$ cat src/rtl/intlv_pkg.sv
// rtl/intlv_pkg.sv - shared constants, state enums and size helpers for the interleaver controller
// Block sizes in bits and in bytes for the two supported turbo block lengths.
package intlv_pkg;

   localparam int K_SMALL  = 1056;
   localparam int K_LARGE  = 6144;
   localparam int NB_SMALL = 132;
   localparam int NB_LARGE = 768;

   typedef enum logic [1:0] {
      F_IDLE = 2'd0,
      F_FILL = 2'd1,
      F_FULL = 2'd2
   } fill_state_t;

   typedef enum logic {
      S_IDLE = 1'b0,
      S_RUN  = 1'b1
   } stream_state_t;

   function automatic logic [13:0] k_last(input logic k6144);
      return k6144 ? 14'(K_LARGE - 1) : 14'(K_SMALL - 1);
   endfunction

   // Counter value held while the final byte of a block is being accepted.
   function automatic logic [9:0] nb_last(input logic k6144);
      return k6144 ? 10'(NB_LARGE - 1) : 10'(NB_SMALL - 1);
   endfunction

endpackage

$ cat src/rtl/interleaver_block_ctrl_if.sv
// rtl/interleaver_block_ctrl_if.sv - byte-in / bit-index-out signal bundle of the interleaver controller
// drop_err exists only when INTLV_CTRL_DROP_DETECT_EN is defined.
interface interleaver_block_ctrl_if #(
   parameter int IDX_W = 14
);

   logic             in_valid;
   logic [7:0]       in_byte;
   logic             in_k6144;
   logic             in_ready;
   logic             shift_en;
   logic [7:0]       byte_out;
   logic             load_en;
   logic             k_size_6144;
   logic             out_stall;
   logic [IDX_W-1:0] mux_ind;
   logic             out_valid;
   logic             out_first;
   logic             out_last;
`ifdef INTLV_CTRL_DROP_DETECT_EN
   logic             drop_err;
`endif

   modport slave (
      input  in_valid, in_byte, in_k6144, out_stall,
      output in_ready, shift_en, byte_out, load_en, k_size_6144,
             mux_ind, out_valid, out_first, out_last
`ifdef INTLV_CTRL_DROP_DETECT_EN
      , output drop_err
`endif
   );

   modport master (
      output in_valid, in_byte, in_k6144, out_stall,
      input  in_ready, shift_en, byte_out, load_en, k_size_6144,
             mux_ind, out_valid, out_first, out_last
`ifdef INTLV_CTRL_DROP_DETECT_EN
      , input drop_err
`endif
   );

endinterface

$ cat src/rtl/intlv_stream_cnt.sv
// rtl/intlv_stream_cnt.sv - stream FSM and K-cycle bit index for the ci/cpii mux pair
// A load always restarts the index at 0, so a load on the last bit wraps with no idle cycle.
module intlv_stream_cnt
   import intlv_pkg::*;
#(
   parameter int IDX_W = 14
) (
   input  logic             clock,
   input  logic             rst,
   input  logic             load_i,
   input  logic             stall_i,
   input  logic             k_i,
   output logic [IDX_W-1:0] mux_ind_o,
   output logic             k_o,
   output logic             valid_o,
   output logic             first_o,
   output logic             last_o
);

   stream_state_t    state_q;
   logic [IDX_W-1:0] ind_q;
   logic [IDX_W-1:0] ind_d;
   logic             k_q;
   logic             at_last;

   assign ind_d   = ind_q + IDX_W'(1);
   assign at_last = (state_q == S_RUN) && (ind_q == IDX_W'(k_last(k_q)));

   always_ff @(posedge clock or posedge rst) begin
      if (rst) begin
         state_q <= S_IDLE;
         ind_q   <= '0;
         k_q     <= 1'b0;
      end else if (load_i) begin
         state_q <= S_RUN;
         ind_q   <= '0;
         k_q     <= k_i;
      end else if ((state_q == S_RUN) && !stall_i) begin
         if (at_last) begin
            state_q <= S_IDLE;
            ind_q   <= '0;
         end else begin
            ind_q   <= ind_d;
         end
      end
   end

   assign mux_ind_o = ind_q;
   assign k_o       = k_q;
   assign valid_o   = (state_q == S_RUN);
   assign first_o   = (state_q == S_RUN) && (ind_q == '0);
   assign last_o    = at_last;

endmodule

$ cat src/rtl/interleaver_block_ctrl.sv
// rtl/interleaver_block_ctrl.sv - byte fill FSM, buffer load scheduling and stream sequencing
// Optional INTLV_CTRL_DROP_DETECT_EN adds a sticky drop_err for bytes offered while not ready.
module interleaver_block_ctrl
   import intlv_pkg::*;
#(
   parameter int IDX_W = 14,
   parameter int CNT_W = 10
) (
   input  logic                      clock,
   input  logic                      rst,
   interleaver_block_ctrl_if.slave   bus
);

   fill_state_t      fill_q;
   logic             fill_k_q;
   logic [CNT_W-1:0] byte_cnt_q;
   logic [CNT_W-1:0] byte_cnt_d;

   logic             accept;
   logic             load;
   logic             stream_valid;
   logic             stream_last;
   logic             stream_k;
   logic [IDX_W-1:0] stream_ind;
   logic             stream_first;

   assign bus.in_ready = !rst && (fill_q != F_FULL);
   assign accept       = bus.in_valid && bus.in_ready;
   assign byte_cnt_d   = byte_cnt_q + CNT_W'(1);

   // A full buffer is handed over either to an idle stream or exactly on the
   // unstalled last bit, which is what keeps back-to-back blocks gap-free.
   assign load = (fill_q == F_FULL) &&
                 (!stream_valid || (stream_last && !bus.out_stall));

   always_ff @(posedge clock or posedge rst) begin
      if (rst) begin
         fill_q     <= F_IDLE;
         fill_k_q   <= 1'b0;
         byte_cnt_q <= '0;
      end else begin
         case (fill_q)
            F_IDLE: begin
               if (accept) begin
                  fill_k_q   <= bus.in_k6144;
                  byte_cnt_q <= CNT_W'(1);
                  fill_q     <= F_FILL;
               end
            end
            F_FILL: begin
               if (accept) begin
                  if (byte_cnt_q == CNT_W'(nb_last(fill_k_q))) begin
                     byte_cnt_q <= '0;
                     fill_q     <= F_FULL;
                  end else begin
                     byte_cnt_q <= byte_cnt_d;
                  end
               end
            end
            F_FULL: begin
               if (load) begin
                  fill_q <= F_IDLE;
               end
            end
            default: begin
               fill_q <= F_IDLE;
            end
         endcase
      end
   end

   intlv_stream_cnt #(
      .IDX_W (IDX_W)
   ) u_stream (
      .clock     (clock),
      .rst       (rst),
      .load_i    (load),
      .stall_i   (bus.out_stall),
      .k_i       (fill_k_q),
      .mux_ind_o (stream_ind),
      .k_o       (stream_k),
      .valid_o   (stream_valid),
      .first_o   (stream_first),
      .last_o    (stream_last)
   );

   assign bus.shift_en    = accept;
   assign bus.byte_out    = accept ? bus.in_byte : 8'h00;
   assign bus.load_en     = load;
   assign bus.k_size_6144 = stream_k;
   assign bus.mux_ind     = stream_ind;
   assign bus.out_valid   = stream_valid;
   assign bus.out_first   = stream_first;
   assign bus.out_last    = stream_last;

`ifdef INTLV_CTRL_DROP_DETECT_EN
   logic drop_q;

   always_ff @(posedge clock or posedge rst) begin
      if (rst) begin
         drop_q <= 1'b0;
      end else if (bus.in_valid && !bus.in_ready) begin
         drop_q <= 1'b1;
      end
   end

   assign bus.drop_err = drop_q;
`endif

endmodule

$ cat src/flat_wrapper.sv
// flat-port wrapper written by rule: the top's interface ports become plain ports
module interleaver_block_ctrl_flat import intlv_pkg::*;
#(
   parameter int IDX_W = 14,
   parameter int CNT_W = 10
)
  (clock, rst, bus_in_valid, bus_in_byte, bus_in_k6144, bus_out_stall, bus_in_ready, bus_shift_en, bus_byte_out, bus_load_en, bus_k_size_6144, bus_mux_ind, bus_out_valid, bus_out_first, bus_out_last);
  interleaver_block_ctrl_if #(.IDX_W(IDX_W)) bus_i ();
  input  logic clock;
  input  logic rst;
  input wire logic [$bits(bus_i.in_valid)-1:0] bus_in_valid;
  input wire logic [$bits(bus_i.in_byte)-1:0] bus_in_byte;
  input wire logic [$bits(bus_i.in_k6144)-1:0] bus_in_k6144;
  input wire logic [$bits(bus_i.out_stall)-1:0] bus_out_stall;
  output wire logic [$bits(bus_i.in_ready)-1:0] bus_in_ready;
  output wire logic [$bits(bus_i.shift_en)-1:0] bus_shift_en;
  output wire logic [$bits(bus_i.byte_out)-1:0] bus_byte_out;
  output wire logic [$bits(bus_i.load_en)-1:0] bus_load_en;
  output wire logic [$bits(bus_i.k_size_6144)-1:0] bus_k_size_6144;
  output wire logic [$bits(bus_i.mux_ind)-1:0] bus_mux_ind;
  output wire logic [$bits(bus_i.out_valid)-1:0] bus_out_valid;
  output wire logic [$bits(bus_i.out_first)-1:0] bus_out_first;
  output wire logic [$bits(bus_i.out_last)-1:0] bus_out_last;
  assign bus_i.in_valid = bus_in_valid;
  assign bus_i.in_byte = bus_in_byte;
  assign bus_i.in_k6144 = bus_in_k6144;
  assign bus_i.out_stall = bus_out_stall;
  assign bus_in_ready = bus_i.in_ready;
  assign bus_shift_en = bus_i.shift_en;
  assign bus_byte_out = bus_i.byte_out;
  assign bus_load_en = bus_i.load_en;
  assign bus_k_size_6144 = bus_i.k_size_6144;
  assign bus_mux_ind = bus_i.mux_ind;
  assign bus_out_valid = bus_i.out_valid;
  assign bus_out_first = bus_i.out_first;
  assign bus_out_last = bus_i.out_last;
  interleaver_block_ctrl #(.IDX_W(IDX_W), .CNT_W(CNT_W)) u_core (.clock(clock), .rst(rst), .bus(bus_i));
endmodule
$ cat config.mk
export PLATFORM = ihp-sg13g2
export DESIGN_NAME = interleaver_block_ctrl_flat
export DESIGN_NICKNAME = d
export VERILOG_FILES = /design/src/rtl/intlv_pkg.sv /design/src/rtl/interleaver_block_ctrl_if.sv /design/src/rtl/intlv_stream_cnt.sv /design/src/rtl/interleaver_block_ctrl.sv /design/src/flat_wrapper.sv
export SDC_FILE = /design/constraint.sdc
export NUM_CORES = 1
export LEC_CHECK = 0
export BUFFER_PORTS_ARGS = -buffer_cell sg13g2_buf_2
export CAP_MARGIN = 10
export CORE_MARGIN = 24
export CORE_UTILIZATION = 55
export CTS_CLUSTER_DIAMETER = 200
export CTS_CLUSTER_SIZE = 4
export DETAILED_ROUTE_END_ITERATION = 10
export PLACE_DENSITY = 0.82
export SLEW_MARGIN = 15
export SYNTH_ARGS = -nofsm -noshare
export SYNTH_HDL_FRONTEND = slang
export SYNTH_SLANG_ARGS = --single-unit
$ cat constraint.sdc
create_clock -name clock -period 1.5 [get_ports clock]
set_input_delay 0.075 -clock clock [delete_from_list [all_inputs] [get_ports clock]]
set_output_delay 0.075 -clock clock [all_outputs]
set_load 0.02 [all_outputs]
==> results of run 1 <==
[power breakdown]
part,switching (W),total (W),internal (W)
logic,0.000229,0.000415,0.000186
clock network,0.000180,0.000404,0.000224
registers,0.000121,0.00136,0.00124
[how the worst max path moves through the flow]
| stage | startpoint | to | depth (start not counted) |
|---|---|---|---|
| CTS | u_core.u_stream.mux_ind_o[7]$_DFFE_PP0P_ | bus_load_en | 6 |
| detailed placement | u_core.u_stream.mux_ind_o[1]$_DFFE_PP0P_ | u_core.u_stream.mux_ind_o[12]$_DFFE_PP0P_ | 6 |
| global route | u_core.u_stream.mux_ind_o[2]$_DFFE_PP0P_ | bus_out_last | 5 |
| finish | u_core.u_stream.mux_ind_o[2]$_DFFE_PP0P_ | bus_out_last | 5 |
| floorplan | u_core.u_stream.mux_ind_o[7]$_DFFE_PP0P_ | u_core.u_stream.k_o$_DFFE_PP0P_ | 6 |
| global placement | u_core.u_stream.mux_ind_o[1]$_DFFE_PP0P_ | u_core.u_stream.mux_ind_o[9]$_DFFE_PP0P_ | 6 |
[routing by layer]
layer / up-vias / wire, µm / track usage, %
Metal3: 17 / 2300 / 7.61
Metal2: 639 / 3380 / 15.1
Metal5: - / 0 / 0
Metal4: 0 / 94 / 0
Metal1: 796 / - / -
[worst max-delay path: stages, from the launching register on]
cell and delay (ns):
dfrbpq_1 0.25, nand4_1 0.23, or2_1 0.16, buf_1 0.16, nor3_1 0.14, buf_2 0.13
[final cells by class]
class	count	share of cell area [%]
Inverter	10	1.56
Timing Repair Buffer	54	13.0
Clock inverter	3	0.453
Sequential cell	29	39.4
Multi-Input combinational cell	143	41.9
Clock buffer	9	3.63
[state kept, by name, indices dropped and copies added, names as in the netlist]
register                   cells
u_core.u_stream.mux_ind_o     14
u_core.byte_cnt_q             10
u_core.fill_q                  2
u_core.fill_k_q                1
u_core.u_stream.k_o            1
u_core.u_stream.valid_o        1
[stage by stage]
stage / hold WS [ns] / area (µm²) / utilization [%] / power [W]
after detailed placement: 0.282 / 3450 / 64.6 / 0.00178
after global placement: 0.266 / 3450 / 64.6 / 0.00177
after global routing: 0.0486 / 3600 / 67.4 / 0.00229
after floorplan: 0.204 / 3050 / - / 0.00162
final: 0.0610 / 3600 / 67.4 / 0.00218
after CTS: 0.0545 / 3600 / 67.3 / 0.00219
[cells in the final DEF (no fill, tap or decap), types with 5 or more instances in the layout]
cell type | Yosys | final
and2_1 | 13 | 13
buf_1 | 0 | 12
buf_2 | 4 | 42
buf_4 | 2 | 9
dfrbpq_1 | 29 | 29
inv_1 | 9 | 12
nand2_1 | 13 | 13
nand3_1 | 8 | 8
nand4_1 | 5 | 5
nor2_1 | 22 | 22
nor3_1 | 11 | 11
nor4_1 | 7 | 7
o21ai_1 | 6 | 6
or2_1 | 5 | 5
xnor2_1 | 10 | 10
xor2_1 | 8 | 8
[logic make-up after synthesis]
logic type,Yosys count
flip-flops,29
AND/OR/NAND/NOR,105
multiplexers,4
XOR/XNOR,18
AO/OA/AOI/OAI,16
buffers and inverters,16
[repair_timing]
action,4_1_cts,5_1_grt
setup buffers,0,1
hold endpoints to repair,0,0
setup endpoints to repair,0,1
==> results.json, run 1 <==
{
  "outcome": "finished clean",
  "cp-start-kind": "flop",
  "die_x_um": 123,
  "routed_via_density": 5.85,
  "antenna_found_initial": 0,
  "crit_fanout": 8,
  "synth_top_area_share_pct": 46.5,
  "ys_warn_count": 1,
  "firstDrtPassIters": 4,
  "p_leak_nw": 125,
  "synthMuxAreaShare_pct": 2.38,
  "path_clk_slew_ns": 0.03,
  "cts.htree.levels": 3,
  "r2r_slack_ns": 0.15,
  "crit_type": "flop to output pin",
  "synth.yosys.seq_area_share_pct": 46.5,
  "wl_per_cell_um": 23.3,
  "register_area_mm2": 0.00142,
  "drtIter0Drc": 67,
  "syn_area_per_cell_um2": 16.2,
  "dp_hpwl_um": 4560,
  "synthFlopType": "dfrbpq_1",
  "grt_max_degree": 9,
  "synth_top_cell_by_area": "dfrbpq_1",
  "drc": 0,
  "required_ns": 1.42,
  "ios": 42,
  "taps": 0,
  "worst_pin_slew_ns": 0.285,
  "gp_congestion": 0.503,
  "areaGrowthSynthToFinish_pct": 18.0,
  "grt_usage_pct": 5.46,
  "finalNonFillerCells": 248,
  "fin_crit_ns": 1.36,
  "final_antenna_net_count": 0,
  "netlist_area_mm2": 0.00305,
  "clock_tree.buffer_depth": 2,
  "ctsHoldBuffers": 0,
  "hp-start": "bus_in_k6144",
  "syn-num-nets": 201,
  "slew_viol_final": 0,
  "pre_cts_slack_ns": 0.183,
  "yosysUniqueCellTypes": 30,
  "synth_compound_area_share_pct": 5.64,
  "peakVddDrop_mv": 3.30,
  "fmax_mhz": 737,
  "dieArea_mm2": 0.0150,
  "cts_resized": 0,
  "synth_most_common_cell": "dfrbpq_1",
  "timing.setup.tns_ns": 0,
  "routed_wl_um": 5770,
  "hold_class": "primary input to flop",
  "num_antenna_cells": 0,
  "die_h_um": 123,
  "synth_comb_area_leader": "simple AND/OR/NAND/NOR gates",
  "cts_tree": "done",
  "worstPathArrival_ns": 1.28,
  "hold_violations": 0,
  "io_buffers": 41,
  "powerDensity_mw_per_mm2": 605,
  "r2r-end": "u_core.u_stream.mux_ind_o[12]$_DFFE_PP0P_",
  "clk_latency_ns": 0.22,
  "min_path_cells": 2,
  "synthTopCellsByCount": "dfrbpq_1 (29), nor2_1 (22), and2_1 (13), nand2_1 (13), nor3_1 (11)",
  "r2r_cells": 6,
  "dp.cells": 235,
  "multi_input_area_mm2": 0.00151,
  "final_layout_size_suffix_gt1_share_pct": 23.4,
  "ys_seq_elements": 29,
  "initial_core_util_pct": 57.1,
  "root_buffer": "buf_4",
  "cts_buffers": 9,
  "clock-sinks": 29,
  "grt_overflow": 0,
  "fillCellCount": 286,
  "placementRows": 19,
  "synth_area_leaders": "dfrbpq_1 (47%), nor2_1 (5.2%), xnor2_1 (4.8%), and2_1 (3.9%), xor2_1 (3.8%)",
  "regToRegStartpoint": "u_core.u_stream.mux_ind_o[2]$_DFFE_PP0P_",
  "fin_skew_ns": 0.00470,
  "drv_fanout": 0,
  "synth_cells": 188,
  "nets": 260,
  "setup_viol": 0,
  "synth_xor_area_share_pct": 8.56,
  "routed-via-count": 1452,
  "grt_first_pass_wirelength_um": 9160,
  "relSlewSlack_pct": 88.6,
  "holdPathEnd": "u_core.fill_k_q$_DFFE_PP0P_",
  "rsz0062_at_grt": "no",
  "grt_pass1_vias": 1467,
  "finalCritPeriodShare_pct": 90.5,
  "design.core.area_mm2": 0.00534,
  "synth_simple_gate_area_share_pct": 32.9,
  "drv_cap": 0,
  "crit_path_end_kind": "output pin",
  "worst_slack_ns": 0.143
}
No activity file was read; power rests on OpenSTA's default activity.
==> run 2, diff against run 1 <==
--- a/config.mk
+++ b/config.mk
@@ -9,3 +9,3 @@
 export CAP_MARGIN = 10
-export CORE_MARGIN = 24
+export CORE_MARGIN = 35
 export CORE_UTILIZATION = 55
@@ -14,3 +14,3 @@
 export DETAILED_ROUTE_END_ITERATION = 10
-export PLACE_DENSITY = 0.82
+export PLACE_DENSITY_LB_ADDON = 0.2
 export SLEW_MARGIN = 15
--- a/constraint.sdc
+++ b/constraint.sdc
@@ -3,2 +3,2 @@
 set_output_delay 0.075 -clock clock [all_outputs]
-set_load 0.02 [all_outputs]
+set_load 0.1 [all_outputs]
==> run 2 against run 1 <==
Worst setup slack improved by 0.012 ns. Total power is 16% higher. Critical endpoint is now bus_load_en. Largest cell class unchanged. Sequential power about the same. Clock skew grew 0.0019 ns.
==> results.json, run 2 (synthesis gave the netlist of run 1 again) <==
{
  "outcome": "finished clean",
  "design.core.area_mm2": 0.00506,
  "grt_pass1_vias": 1537,
  "root_buffer": "buf_4",
  "clock_power_share_pct": 18.3,
  "areaGrowthSynthToFinish_pct": 20.8,
  "drtIter0Drc": 124,
  "intPower_w": 0.00170,
  "timing.setup.tns_ns": 0,
  "worst_slack_ns": 0.155,
  "fmax_mhz": 743,
  "die_x_um": 145,
  "switching_power_w": 0.000827,
  "drc": 0,
  "p_seq_share_pct": 54.3,
  "cts_tree": "done",
  "clk_latency_ns": 0.22,
  "die_h_um": 145,
  "power_w": 0.00252,
  "nets": 261,
  "ios": 42,
  "relSlewSlack_pct": 90.1,
  "powerDensity_mw_per_mm2": 684,
  "finalCritPeriodShare_pct": 89.7,
  "placementRows": 18,
  "cp-start-kind": "flop",
  "final_area_mm2": 0.00369,
  "clock_tree.buffer_depth": 2,
  "firstDrtPassIters": 4,
  "dieArea_mm2": 0.0209,
  "crit_path_end_kind": "output pin",
  "rsz0062_at_grt": "no",
  "final_antenna_net_count": 0,
  "antenna_found_initial": 0,
  "routed-via-count": 1550,
  "peakVddDrop_mv": 26.3,
  "dp_hpwl_um": 5350,
  "taps": 0,
  "layout_commonest_cell": "buf_2",
  "grt_overflow": 0,
  "grt_max_degree": 9,
  "fin_crit_ns": 1.35,
  "gp_congestion": 0.502,
  "hold_class": "primary input to flop",
  "grt_usage_pct": 4.39,
  "pre_cts_slack_ns": 0.146,
  "whs_ns": 0.0456,
  "required_ns": 1.42,
  "cts.htree.levels": 3,
  "drv_cap": 0,
  "final_cell_mix": "buf_2 (41), nor2_1 (21), buf_1 (17), dfrbpq_1 (16)",
  "worstPathArrival_ns": 1.27,
  "setup_viol": 0,
  "clock-sinks": 29,
  "p_comb_share_pct": 27.4,
  "drv_fanout": 0,
  "routed_via_density": 6.13,
  "hold_violations": 0,
  "swShare_pct": 32.8,
  "slew_viol_final": 0,
  "num_antenna_cells": 0,
  "io_buffers": 41,
  "initial_core_util_pct": 60.3,
  "largest_reg_flops": 14,
  "cts_buffers": 9,
  "crit_fanout": 5,
  "routed_wl_um": 6710,
  "grt_first_pass_wirelength_um": 10400,
  "fin_skew_ns": 0.00656,
  "wl_per_cell_um": 26.5,
  "worst_pin_slew_ns": 0.248,
  "final_layout_size_suffix_gt1_share_pct": 28.9,
  "post_dp_cell_area_mm2": 0.00348,
  "p_leak_nw": 109,
  "crit_type": "flop to output pin",
  "path_clk_slew_ns": 0.04
}
## run 2: through the flow
| step | util, % | instances |
|---|---|---|
| final | 72.9 | 253 |
| after global routing | 72.9 | 253 |
| after CTS | 72.5 | 252 |
| after detailed placement | 68.8 | 235 |
| after global placement | 68.8 | 235 |
| after floorplan | - | 188 |
## run 2: final timing paths
kind | slack (ns) | endpoint | depth (start not counted) | startpoint
worst max-delay path | 0.15 | bus_load_en | 6 | u_core.u_stream.mux_ind_o[12]$_DFFE_PP0P_
worst min-delay path | 0.05 | u_core.fill_k_q$_DFFE_PP0P_ | 2 | bus_in_k6144
worst max register to register | 0.21 | u_core.u_stream.mux_ind_o[13]$_DFFE_PP0P_ | 6 | u_core.u_stream.mux_ind_o[2]$_DFFE_PP0P_
worst min register to register | 0.33 | u_core.byte_cnt_q[7]$_DFFE_PP0P_ | 2 | u_core.byte_cnt_q[7]$_DFFE_PP0P_
max in group asynchronous | 1.02 | u_core.u_stream.mux_ind_o[12]$_DFFE_PP0P_ | 3 | rst
min in group asynchronous | 0.19 | u_core.u_stream.mux_ind_o[4]$_DFFE_PP0P_ | 2 | rst
## run 2: layout make-up
cell class / count / area [µm²]
Clock buffer: 13 / 160
Inverter: 10 / 56.2
Sequential cell: 29 / 1440
Multi-Input combinational cell: 143 / 1520
Fill cell: 227 / 1370
Timing Repair Buffer: 55 / 490
Clock inverter: 3 / 16.3
## run 2: power by group through the flow
stage	clock network (W)	registers (W)	logic, W
floorplan	0	0.00163	0.000275
global placement	0	0.00137	0.000685
detailed placement	0	0.00138	0.000694
CTS	0.000473	0.00137	0.000697
global route	0.000512	0.00138	0.000741
finish	0.000461	0.00137	0.000693
## run 2: per-layer routing
layer,GRT usage [%],routed length (µm),vias to the layer above
Metal2,12.1,3870,709
Metal4,0,308,0
Metal3,6.12,2540,46
Metal1,-,-,795
Metal5,0,0,-
## run 2: repair_timing
item                       in CTS  in global routing
hold buffers                    0                  0
resized for setup               1                  1
pin swaps                       1                  1
setup endpoints to repair       1                  1
setup buffers                   1                  1
## run 2: critical path, stage by stage (launching register included)
cell      delay, ns
dfrbpq_2       0.22
nor4_2         0.18
a22oi_1        0.11
or2_1          0.16
o21ai_1        0.15
buf_2          0.12
buf_8          0.11
==> run 3, diff against run 2 <==
CORE_UTILIZATION = 59   (was 55)
CTS_CLUSTER_DIAMETER = 30   (was 200)
clock period = 1.7 ns   (was 1.5 ns; I/O delays follow)
==> run 3 against run 2 <==
Die area down 3.5%. Combinational power down 13%. Global-route usage about the same. Largest cell class unchanged. Highest routed layer unchanged.
==> results.json, run 3 (synthesis gave the netlist of run 1 again) <==
{
  "outcome": "finished clean",
  "io_buffers": 41,
  "clock-sinks": 29,
  "dp_hpwl_um": 5200,
  "postLayoutCoreUtil_pct": 74.5,
  "die_x_um": 142,
  "drc": 0,
  "cp_num_cells": 5,
  "cp_top_family": "simple AND/OR/NAND/NOR gates",
  "post_dp_cell_area_mm2": 0.00346,
  "crit_type": "flop to output pin",
  "whs_ns": 0.0682,
  "drtIter0Drc": 94,
  "root_buffer": "buf_4",
  "layout_commonest_cell": "buf_2",
  "hold_class": "primary input to flop",
  "wl_per_cell_um": 26.1,
  "final_cell_mix": "buf_2 (40), dfrbpq_1 (29), nor2_1 (21), buf_1 (14)",
  "final_layout_size_suffix_gt1_share_pct": 23.7,
  "worst-path-buf-inv": 1,
  "worst_pin_slew_ns": 0.228,
  "ios": 42,
  "nets": 261,
  "slew_viol_final": 0,
  "peakVddDrop_mv": 3.80,
  "fmax_mhz": 684,
  "relSlewSlack_pct": 90.9,
  "routed_wl_um": 6490,
  "placementRows": 18,
  "areaGrowthSynthToFinish_pct": 18.7,
  "clk_latency_ns": 0.22,
  "fillCellCount": 198,
  "grt_usage_pct": 4.38,
  "clock_tree.buffer_depth": 2,
  "busiest_layer": "Metal2",
  "initial_core_util_pct": 62.8,
  "final_antenna_net_count": 0,
  "metal4_usage_pct": 0,
  "die_h_um": 142,
  "grt_first_pass_wirelength_um": 9660,
  "crit_fanout": 7,
  "grt_max_degree": 9,
  "timing.setup.tns_ns": 0,
  "use_metal2_pct": 12.4,
  "hold_violations": 0,
  "use_metal3_pct": 5.81,
  "final_area_mm2": 0.00363,
  "r2r_cells": 7,
  "cp_slowest_cell": "dfrbpq_1",
  "routed_via_density": 6.10,
  "setup_viol": 0,
  "fin_crit_ns": 1.46,
  "r2r_slack_ns": 0.34,
  "drv_cap": 0,
  "path_clk_slew_ns": 0.04,
  "antenna_found_initial": 0,
  "crit_chain": "nand4_1, nor2_1, nand2_1, o21ai_1, buf_4",
  "gp_congestion": 0.493,
  "design.core.area_mm2": 0.00487,
  "powerDensity_mw_per_mm2": 600,
  "fin_skew_ns": 0.00643,
  "grt_pass1_vias": 1458,
  "largest_reg_flops": 14,
  "num_antenna_cells": 0,
  "register_area_mm2": 0.00142,
  "cp_slowest_stage_delay_ns": 0.25,
  "drv_fanout": 0,
  "dieArea_mm2": 0.0201,
  "crit_path_end_kind": "output pin",
  "routed-via-count": 1520,
  "cp-start-kind": "flop",
  "finalCritPeriodShare_pct": 86.0,
  "cts_buffers": 9,
  "required_ns": 1.62,
  "grt_overflow": 0,
  "multi_input_area_mm2": 0.00152,
  "cts.htree.levels": 3,
  "cts_tree": "done",
  "min_path_cells": 2,
  "taps": 0,
  "p_leak_nw": 103,
  "worstPathArrival_ns": 1.38,
  "rsz0062_at_grt": "no",
  "firstDrtPassIters": 4
}
-- run 3: cell types whose count changed in the layout (fill, tap and decap cells not counted) --
cell	previous run	this run
dfrbpq_1	16	29
dfrbpq_2	13	0
buf_1	17	14
buf_2	41	40
buf_4	9	10
buf_8	1	0
-- run 3: cell type report --
class                      count  area share [%]
timing repair buffer          55            13.2
multi-input combinational    143            42.0
sequential                    29            39.2
clock inverter                 3           0.450
inverter                      10            1.55
clock buffer                   9            3.60
-- run 3: timing repair --
item | in CTS | in global routing
setup buffers | 0 | 2
endpoints found under the setup margin | 0 | 1
hold buffers | 0 | 0
resized for setup | 0 | 1
-- run 3: report_power, final --
part	internal (W)	total [W]	switching [W]
registers	0.00109	0.00120	0.000104
clock network	0.000198	0.000375	0.000176
logic	0.000167	0.000606	0.000439
-- run 3: worst reg2reg max path, stage delays in order, from the launching register on --
cell and delay (ns):
dfrbpq_1 0.25, nand4_1 0.23, nor2_1 0.17, nand2_1 0.08
o21ai_1 0.18, buf_1 0.14, buf_1 0.12, nor2_1 0.06
-- run 3: worst paths after layout --
kind | startpoint | to
hold reg to reg | u_core.byte_cnt_q[7]$_DFFE_PP0P_ | u_core.byte_cnt_q[7]$_DFFE_PP0P_
min in group asynchronous | rst | u_core.fill_q[0]$_DFFE_PP0P_
hold / removal | bus_in_k6144 | u_core.fill_k_q$_DFFE_PP0P_
max in group asynchronous | rst | u_core.fill_k_q$_DFFE_PP0P_
setup reg to reg | u_core.u_stream.mux_ind_o[1]$_DFFE_PP0P_ | u_core.u_stream.mux_ind_o[7]$_DFFE_PP0P_
setup / recovery | u_core.u_stream.mux_ind_o[1]$_DFFE_PP0P_ | bus_load_en
-- run 3: per-layer routing --
metal | routed length, µm | vias up
Metal5 | 0 | -
Metal4 | 121 | 0
Metal1 | - | 794
Metal3 | 2360 | 32
Metal2 | 4010 | 694
-- run 3: metrics by stage --
step | std cells | power [W] | setup slack [ns]
6_report | 249 | 0.00218 | 0.238
5_1_grt | 249 | 0.00226 | 0.105
4_1_cts | 247 | 0.00219 | 0.0719
2_1_floorplan | 188 | 0.00167 | 0.0397
3_5_place_dp | 235 | 0.00181 | 0.318
3_3_place_gp | 235 | 0.00180 | 0.324
